===== config.mk =====
export PLATFORM = asap7
export DESIGN_NAME = p18_icon_row_painter
export DESIGN_NICKNAME = d
export VERILOG_FILES = /design/src/rtl/p18_pkg.sv /design/src/rtl/p18_blink_ctrl.sv /design/src/rtl/p18_icon_row_painter.sv
export SDC_FILE = /design/constraint.sdc
export NUM_CORES = 1
export LEC_CHECK = 0
export BUFFER_PORTS_ARGS = -buffer_cell BUFx2_ASAP7_75t_R
export CAP_MARGIN = 40
export CORE_ASPECT_RATIO = 0.5
export CORE_UTILIZATION = 51
export CORNER = TC
export DETAILED_ROUTE_END_ITERATION = 10
export PLACE_DENSITY = 0.86
export SYNTH_ARGS = -nofsm -noshare
export SYNTH_HDL_FRONTEND = slang
export SYNTH_SLANG_ARGS = --single-unit
export TNS_END_PERCENT = 20

===== constraint.sdc =====
# times in ps, capacitances in fF
create_clock -name clk -period 290 [get_ports clk]
set_clock_uncertainty 5 [all_clocks]
set_input_delay 58 -clock clk [delete_from_list [all_inputs] [get_ports clk]]
set_output_delay 58 -clock clk [all_outputs]
set_load 1 [all_outputs]

===== src/rtl/p18_pkg.sv =====
// Shared types and constants for the icon row painter and its blink controller.
// cnt_width() sizes a counter that has to hold 0..maxval.
package p18_pkg;

  typedef logic [5:0] color_t;

  localparam int H_ACTIVE = 640;
  localparam int V_ACTIVE = 480;

  typedef enum logic [2:0] {
    IDLE,
    LEAD,
    ICON,
    GAP,
    DONE
  } hstate_e;

  function automatic int cnt_width(input int maxval);
    return (maxval < 1) ? 1 : $clog2(maxval + 1);
  endfunction

endpackage


===== src/rtl/p18_blink_ctrl.sv =====
// Per-frame bookkeeping for the icon row: frame tick, shown/prev counts and the
// blink countdown with its on/off phase for icons lost since the last frame.
module p18_blink_ctrl
  import p18_pkg::*;
#(
  parameter int MAX_ICONS    = 3,
  parameter int BLINK_FRAMES = 60,
  parameter int BLINK_HALF   = 8,
  localparam int CW          = cnt_width(MAX_ICONS)
) (
  input  logic          clk_i,
  input  logic          rst_i,
  input  logic [8:0]    vpos_i,
  input  logic [CW-1:0] count_i,
  output logic [CW-1:0] shown_o,
  output logic [CW-1:0] prev_o,
  output logic          blinking_o,
  output logic          phase_o
);

  localparam int BW   = cnt_width(BLINK_FRAMES);
  localparam int HALF = (BLINK_HALF < 1) ? 1 : BLINK_HALF;
  localparam int DW   = cnt_width(HALF - 1);

  localparam logic [CW-1:0] MAX_C      = CW'(MAX_ICONS);
  localparam logic [BW-1:0] BLINK_LOAD = BW'(BLINK_FRAMES);
  localparam logic [DW-1:0] DIV_LAST   = DW'(HALF - 1);

  logic          vpos0_q;
  logic          frame_tick;
  logic [CW-1:0] cnt;
  logic [CW-1:0] shown_q, shown_d;
  logic [CW-1:0] prev_q, prev_d;
  logic [BW-1:0] blink_q, blink_d;
  logic [DW-1:0] div_q, div_d;
  logic          phase_q, phase_d;

  assign frame_tick = (vpos_i == '0) && !vpos0_q;
  assign cnt        = (int'(count_i) > MAX_ICONS) ? MAX_C : count_i;

  // A fresh loss restarts the blink; any gain or the final frame ends it.
  always_comb begin
    shown_d = shown_q;
    prev_d  = prev_q;
    blink_d = blink_q;
    div_d   = div_q;
    phase_d = phase_q;
    if (frame_tick) begin
      shown_d = cnt;
      if ((BLINK_FRAMES > 0) && (cnt < shown_q)) begin
        prev_d  = shown_q;
        blink_d = BLINK_LOAD;
        div_d   = '0;
        phase_d = 1'b1;
      end else begin
        if (blink_q != '0) begin
          blink_d = blink_q - 1'b1;
          if (div_q == DIV_LAST) begin
            div_d   = '0;
            phase_d = !phase_q;
          end else begin
            div_d = div_q + 1'b1;
          end
        end
        if ((cnt >= prev_q) || (cnt > shown_q) || (blink_q == BW'(1))) begin
          prev_d  = cnt;
          blink_d = '0;
          div_d   = '0;
          phase_d = 1'b0;
        end
      end
    end
  end

  always_ff @(posedge clk_i) begin
    if (rst_i) begin
      vpos0_q <= 1'b0;
      shown_q <= '0;
      prev_q  <= '0;
      blink_q <= '0;
      div_q   <= '0;
      phase_q <= 1'b0;
    end else begin
      vpos0_q <= (vpos_i == '0);
      shown_q <= shown_d;
      prev_q  <= prev_d;
      blink_q <= blink_d;
      div_q   <= div_d;
      phase_q <= phase_d;
    end
  end

  assign shown_o    = shown_q;
  assign prev_o     = prev_q;
  assign blinking_o = (blink_q != '0);
  assign phase_o    = phase_q;

endmodule


===== src/rtl/p18_icon_row_painter.sv =====
// Paints a row of identical icons (lives, bombs) with blink-out of lost icons.
// Define P18_ICON_ROUND_CORNERS_EN to clip the four corner pixels of each icon.
module p18_icon_row_painter
  import p18_pkg::*;
#(
  parameter color_t COLOR     = 6'b111111,
  parameter int MAX_ICONS     = 3,
  parameter int ICON_W        = 24,
  parameter int ICON_H        = 4,
  parameter int SPACING       = 16,
  parameter int X_START       = 16,
  parameter int Y_POS         = 474,
  parameter int BLINK_FRAMES  = 60,
  parameter int BLINK_HALF    = 8,
  localparam int CW           = cnt_width(MAX_ICONS)
) (
  input  logic          clk,
  input  logic          rst,
  input  logic          hactive,
  input  logic [9:0]    hpos,
  input  logic [8:0]    vpos,
  input  logic [CW-1:0] count,
  output logic          in_icon,
  output color_t        color
);

  localparam int CNT_MAX_A = (X_START > ICON_W) ? X_START - 1 : ICON_W - 1;
  localparam int CNT_MAX   = (CNT_MAX_A > SPACING - 1) ? CNT_MAX_A : SPACING - 1;
  localparam int TW        = cnt_width(CNT_MAX);

  localparam logic [TW-1:0] LEAD_LOAD = TW'(X_START - 1);
  localparam logic [TW-1:0] ICON_LOAD = TW'(ICON_W - 1);
  localparam logic [TW-1:0] GAP_LOAD  = TW'(SPACING - 1);
  localparam logic [9:0]    Y_TOP     = 10'(Y_POS);
  localparam logic [9:0]    Y_END     = 10'(Y_POS + ICON_H);

  hstate_e       state_q, state_d;
  logic [TW-1:0] ctr_q, ctr_d;
  logic [CW-1:0] idx_q, idx_d;
  logic [CW-1:0] limit_q;
  logic [CW-1:0] shown;
  logic [CW-1:0] prev;
  logic          blinking;
  logic          phase;
  logic [9:0]    vpos_ext;
  logic          in_y;
  logic          visible;
  logic          icon_px;
  logic          unused_hpos;

  p18_blink_ctrl #(
    .MAX_ICONS   (MAX_ICONS),
    .BLINK_FRAMES(BLINK_FRAMES),
    .BLINK_HALF  (BLINK_HALF)
  ) u_blink (
    .clk_i     (clk),
    .rst_i     (rst),
    .vpos_i    (vpos),
    .count_i   (count),
    .shown_o   (shown),
    .prev_o    (prev),
    .blinking_o(blinking),
    .phase_o   (phase)
  );

  // IDLE doubles as the first lead-in cycle so icon 0 lands on index X_START.
  always_comb begin
    state_d = state_q;
    ctr_d   = ctr_q;
    idx_d   = idx_q;
    if (!hactive) begin
      state_d = IDLE;
      ctr_d   = LEAD_LOAD;
      idx_d   = '0;
    end else begin
      unique case (state_q)
        IDLE, LEAD: begin
          if (ctr_q == '0) begin
            if (limit_q == '0) begin
              state_d = DONE;
            end else begin
              state_d = ICON;
              ctr_d   = ICON_LOAD;
            end
          end else begin
            state_d = LEAD;
            ctr_d   = ctr_q - 1'b1;
          end
        end
        ICON: begin
          if (ctr_q == '0) begin
            idx_d = idx_q + 1'b1;
            if ((idx_q + 1'b1) == limit_q) begin
              state_d = DONE;
            end else begin
              state_d = GAP;
              ctr_d   = GAP_LOAD;
            end
          end else begin
            ctr_d = ctr_q - 1'b1;
          end
        end
        GAP: begin
          if (ctr_q == '0) begin
            state_d = ICON;
            ctr_d   = ICON_LOAD;
          end else begin
            ctr_d = ctr_q - 1'b1;
          end
        end
        DONE: begin
          state_d = DONE;
        end
        default: begin
          state_d = IDLE;
        end
      endcase
    end
  end

  always_ff @(posedge clk) begin
    if (rst) begin
      state_q <= IDLE;
      ctr_q   <= LEAD_LOAD;
      idx_q   <= '0;
      limit_q <= '0;
    end else begin
      state_q <= state_d;
      ctr_q   <= ctr_d;
      idx_q   <= idx_d;
      // Only sampled during blanking so a line never changes length mid-scan.
      if (!hactive) begin
        limit_q <= blinking ? prev : shown;
      end
    end
  end

  assign vpos_ext    = {1'b0, vpos};
  assign in_y        = (vpos_ext >= Y_TOP) && (vpos_ext < Y_END);
  assign visible     = (idx_q < shown) || phase;
  assign icon_px     = hactive && (state_q == ICON) && in_y && visible;
  assign unused_hpos = ^hpos;

`ifdef P18_ICON_ROUND_CORNERS_EN
  logic corner;
  assign corner  = (ICON_W >= 3) && (ICON_H >= 3) &&
                   ((ctr_q == ICON_LOAD) || (ctr_q == '0)) &&
                   ((vpos_ext == Y_TOP) || (vpos_ext == (Y_END - 10'd1)));
  assign in_icon = icon_px && !corner;
`else
  assign in_icon = icon_px;
`endif

  assign color = COLOR;

endmodule


# Yosys cells after proc, flatten, opt, wreduce, memory -nomap -nowiden
# Cells that the tools add are included.
[word_totals] register_bits=27 input_bits=24 out_inout_bits=7 word_cells=85
[classes] addsub=4 n_lt_le_gt_ge=6 n_eq_ne=11 mux=26 n_bitwise=1 n_reduce_logical=27
[op_table] cell="3-bit two-way mux" count=9
[op_table] cell="5-bit two-way mux" count=5
[op_table] cell="6-bit two-way mux" count=3
[op_table] cell="5-bit one-hot mux with 3 select lines" count=1
[op_table] cell="3-bit one-hot mux with 4 select lines" count=1
[op_table] cell="9-bit >= comparator (second input constant)" count=1
[op_table] cell="9-bit zero test" count=1
[op_table] cell="9-bit < comparator (second input constant)" count=1
[op_table] cell="3-bit nonzero test" count=3
[op_table] cell="2-bit AND reduction" count=4
[op_table] cell="3-bit by 2-bit == test with 1-bit output (second input constant)" count=2
[op_table] cell="3-bit == test (second input constant)" count=2
[op_table] cell="6-bit by 1-bit == test with 1-bit output (second input constant)" count=1
[op_table] cell="2-bit two-way mux" count=3
[op_table] cell="3-bit != test (second input constant)" count=2
[op_table] cell="3-bit AND reduction" count=2
[op_table] cell="6-bit nonzero test" count=1
[op_table] cell="6-bit by 1-bit subtractor with 6-bit output (second input constant)" count=1
[op_table] cell="1-bit logical AND" count=5
[op_table] cell="5-bit zero test" count=1
[op_table] cell="5-bit by 1-bit subtractor with 5-bit output (second input constant)" count=1
[op_table] cell="2-bit < comparator" count=2
[op_table] cell="1-bit two-way mux" count=4
[op_table] cell="2-bit != test (second input constant)" count=2
[op_table] cell="other kinds (13)" count=17

# Longest topological paths before layout
[depth] depth_word=5 depth_mapped=9 ltp_nobuf=6

# Hierarchy
# A second synthesis with hierarchy kept.
[unflattened] cells_unflattened=215 hier_area_um2=26.186
[modules_own_cells] module="p18_blink_ctrl" n_inst=1 cells_per_inst=118 area_each_um2=14.201 seq_area_each_um2=4.374
[modules_own_cells] module="p18_icon_row_painter" n_inst=1 cells_per_inst=97 area_each_um2=11.985 seq_area_each_um2=3.499

# Worst setup path after synthesis
# No wires, ideal clock.
[synth_path] path_type="in2reg" start="in vpos[2]" end="reg u_blink.div_q[2]" setup_time_ps=20.1 arrival_ps=275.1 required_time_ps=264.9 setup_slack_ps=-10.2 path_stages=7 n_path_buf=1 path_cell_list="OR4x1 > OR5x1 > BUFx6f > AO21x1 > AOI21x1 > AO21x1 > AND3x2"
[synth_between] elab_chain_cells=3
[synth_rtl] element="start, declared" line_no="p18_icon_row_painter.sv:21" rtl="input logic [8:0] vpos,"
[synth_rtl] element="9-bit zero test" line_no="p18_blink_ctrl.sv:38" rtl="assign frame_tick = (vpos_i == '0) && !vpos0_q;"
[synth_rtl] element="1-bit logical AND" line_no="p18_blink_ctrl.sv:38"
[synth_rtl] element="2-bit AND reduction (no source line)"
[synth_rtl] element="end signal, assigned" line_no="p18_blink_ctrl.sv:88" rtl="div_q <= div_d;"
[synth_rtl] element="end, declared" line_no="p18_blink_ctrl.sv:35" rtl="logic [DW-1:0] div_q, div_d;"
# No other way between the ends.
# A chain may end at the register's enable or synchronous reset.

# Final worst setup path
[layout_path] start="reg u_blink.shown_q[1] (netlist: u_blink.shown_o[1])" end="out in_icon"
[layout_between] elab_chain_cells=3
[layout_rtl] element="start, declared" line_no="p18_blink_ctrl.sv:32" rtl="logic [CW-1:0] shown_q, shown_d;"
[layout_rtl] element="start signal, assigned" line_no="p18_blink_ctrl.sv:85" rtl="shown_q <= shown_d;"
[layout_rtl] element="2-bit < comparator" line_no="p18_icon_row_painter.sv:140" rtl="assign visible = (idx_q < shown) || phase;"
[layout_rtl] element="1-bit logical OR" line_no="p18_icon_row_painter.sv:140"
[layout_rtl] element="1-bit logical AND" line_no="p18_icon_row_painter.sv:141" rtl="assign icon_px = hactive && (state_q == ICON) && in_y && visible;"
[layout_rtl] element="end, declared" line_no="p18_icon_row_painter.sv:23" rtl="output logic in_icon,"
# No other way between the ends.

==> run_results.csv <==
group,metric,value,unit
timing,max_freq,3270,MHz
logic_synthesis,ys_warn_count,1,
logic_synthesis,async_flop_share,0,%
cts,htree_levels,1,
critical_path,critPathSlowestCell,"DFFHQNx1",
critical_path,critPathRequiredTime,227,ps
logic_synthesis,synth_area,25.4,um^2
detailed_routing,drc_errors,0,
power_and_ir_drop,p_comb_share,8.3,%
timing,worst_slack,-16.0,ps
cells_and_area,drive_gt1_share,38.5,%
detailed_routing,wl_per_cell,1.57,um
logic_synthesis,synth_area_leaders,"DFFHQNx1 31%, OA211x2 6.4%, AO21x1 5.2%",
logic_synthesis,ys_seq_area_share,31.0,%
global_route,grt_pass1_wl,741,um
detailed_routing,ant_nets,0,
logic_synthesis,syn_area_per_cell,0.119,um^2
placed_design,dp_slack,-21.3,ps
logic_synthesis,synthAdderAreaFrac,1.03,%
logic_synthesis,synth_xor_area_share,3.79,%
global_route,track_usage,6.52,%
critical_path,end_kind,"output port",
critical_path,crit_path_cell_trace,"BUFx6f -> MAJx2 -> NAND2x1 -> AND5x1 -> BUFx3",
cells_and_area,layout.nets,272,
cells_and_area,diodes,0,
cts,tritoncts,"done",
global_route,grt_pass1_vias,1870,
detailed_routing,firstDrtPassIters,2,
job,drv_cap,0,
placed_design,hpwl,339,um
cts,clk_path_buf_depth,2,
logic_synthesis,synthFlopType,"DFFHQNx1",
logic_synthesis,yosys.area_share.simple,32.8,%
die,die_x,12.0,um
cells_and_area,area_delta_synth_final,16.5,%
logic_synthesis,ys_seq_elements,27,
power_and_ir_drop,p_leak,0.0314,uW
timing,relSlewSlack,80.4,%
power_and_ir_drop,p_sw,42.9,uW
global_route,grt.overflow.total,0,
timing,setup_viol,1,
placed_design,gp_congestion,0.551,
cells_and_area,fin_area,29.6,um^2
critical_path,startpoint_type,"flop",
die,initial_core_util,52.6,%
timing,worst_slew_pin_slew,62.8,ps
die,ios,31,
power_and_ir_drop,p_seq_share,59.4,%
die,core_area,48.3,um^2
timing,drv_slew,0,
power_and_ir_drop,p_sw_share,23.2,%
detailed_routing,vias,1944,
power_and_ir_drop,p_int,142,uW
power_and_ir_drop,power_density,6270,nW/um^2
cts,cts.sinks,27,
detailed_routing,initialDrtViolationCount,32,
timing,period_minus_slack,306,ps
logic_synthesis,synth_compound_area_share,22.2,%
cells_and_area,nFillCells,235,
run_status,violations,"setup timing",
timing,rsz0062_at_grt,"yes",
run_status,status,"finished, violations left",
critical_path,worstSetupPathType,"reg2out",
logic_synthesis,synth_comb_area_leader,"simple AND/OR/NAND/NOR gates",
die,placementRows,18,
worst_hold_path,hold_class,"in2reg",
critical_path,path_delay_family,"flip-flops",
placed_design,post_dp_cell_area,28.3,um^2
die,dieArea,83.7,um^2
cts,clk_latency,53,ps
critical_path,arrival,243,ps
die,die_h,6.99,um
logic_synthesis,synth_top_area_share,31.0,%
timing,min_period_over_period,106,%
detailed_routing,vias_per_cell,6.87,
critical_path,cp_slowest_stage_delay,65,ps
cts,cts_buffers,3,
cts,root_buffer,"BUFx2",
logic_synthesis,yosysTopAreaCell,"DFFHQNx1",
power_and_ir_drop,clkPwrFrac,32.2,%
logic_synthesis,synth.distinct_cells,32,
power_and_ir_drop,peakVddDrop,0.00294,V
placed_design,io_buffers,14,
detailed_routing,totalWireLength,444,um
critical_path,critPathMaxFanout,2,
critical_path,crit_buf_inv,2,
logic_synthesis,synth_cells,213,
global_route,grt_max_degree,16,
cts,cts.clk_slew.worst_paths,49,ps
timing,hold_viol,0,
metal layers:
| layer | global-route usage, % | up-vias | routed length, um |
|---|---|---|---|
| M1 | - | 798 | - |
| M2 | 13.1 | 1041 | 165 |
| M3 | 14.6 | 88 | 226 |
| M4 | 1.91 | 17 | 33 |
| M5 | 1.88 | 0 | 18 |
| M6 | 0 | 0 | 0 |
| M7 | 0 | - | 0 |
worst register-to-register path: cells and delay by family (launching register included):
| family | cells | stage delay [ps] |
|---|---|---|
| flip-flops | 1 | 65 |
| buffers and inverters | 2 | 43 |
| AO/OA/AOI/OAI | 5 | 163 |
synth_stat cells, types with 2 or more instances:
master / number
AOI21x1: 3
AND2x2: 11
OR3x1: 12
OA211x2: 14
AND5x1: 3
OR4x1: 3
INVx1: 26
OAI21x1: 6
AND3x1: 8
XNOR2x2: 3
NAND2x1: 15
AO21x1: 15
NAND3x1: 6
NOR2x1: 9
MAJx2: 2
BUFx2: 9
OR2x2: 8
AO32x1: 2
DFFHQNx1: 27
OA21x2: 9
BUFx6f: 2
XOR2x2: 3
AND4x1: 8
stage by stage:
stage	TNS (ps)	std cells	util, %	total power (uW)	hold WS, ps
2_1_floorplan	-9.70	218	-	125	57.6
3_3_place_gp	-99.2	274	58.6	130	59.8
3_5_place_dp	-105	274	58.6	130	60.3
4_1_cts	-15.1	282	60.3	184	28.4
5_1_grt	-33.6	283	61.2	189	29.0
6_report	-16.0	283	61.2	185	27.8
cell type report:
| class | instances | area, um^2 | share of cell area, % |
|---|---|---|---|
| flip-flops and latches | 27 | 7.87 | 26.6 |
| multi-input cells | 146 | 15.4 | 51.9 |
| clock buffers | 4 | 0.423 | 1.43 |
| tie cells | 6 | 0.262 | 0.888 |
| inverters | 26 | 1.15 | 3.90 |
| repair buffers | 38 | 3.46 | 11.7 |
| well taps | 36 | 1.05 | 3.55 |
flip-flops by register name, summed over array words and instances (netlist names):
name	flops
u_blink.phase_o	1
state_q	3
u_blink.prev_o	2
limit_q	2
u_blink.div_q	3
u_blink.shown_o	2
u_blink.blink_q	6
idx_q	2
ctr_q	5
u_blink.vpos0_q	1
cells by family (layout without fill, tap and decap cells):
logic type / count (synthesis) / in the layout
AO/OA/AOI/OAI: 52 / 52
XOR/XNOR: 6 / 6
adder cells (fa/ha/maj): 2 / 2
buffers and inverters: 39 / 68
flip-flops: 27 / 27
other: 1 / 6
AND/OR/NAND/NOR: 86 / 86
power by group through the flow:
stage / combinational, uW / sequential [uW] / clock (uW)
after global placement: 14.8 / 115 / 0
after detailed placement: 15.1 / 115 / 0
after CTS: 15.2 / 110 / 58.8
final: 15.5 / 110 / 59.7
after global routing: 16.2 / 110 / 62.2
after floorplan: 9.55 / 115 / 0
path summary, 6_finish.rpt:
check,startpoint,to,slack (ps),cells past startpoint
setup / recovery,u_blink.shown_o[1],in_icon,-16,5
setup reg to reg,u_blink.shown_o[1],u_blink.phase_o,3,7
hold / removal,vpos[0],u_blink.vpos0_q,28,4
hold reg to reg,u_blink.blink_q[5],u_blink.blink_q[5],60,2
timing repair:
action	in CTS	in global routing
pin swaps	1	5
hold buffers	0	0
resized for setup	3	4
setup endpoints to repair	1	8
setup buffers	4	1
cloned	0	0
layout by cell type, fill, tap and decap left out, drive strengths merged:
master and n:
AND2 11, AND3 9, AND4 8, AND5 3, AO21 15, AO22 1, AO32 2, AOI21 3
AOI221 1, BUF 42, DFFHQN 27, INV 26, MAJ 2, NAND2 15, NAND3 6, NOR2 9
NOR3 1, OA21 9, OA211 14, OAI21 6, OAI22 1, OR2 8, OR3 12, OR4 3
OR5 1, TIEHI 6, XNOR2 3, XOR2 3
No activity file was read; power rests on OpenSTA's default activity.
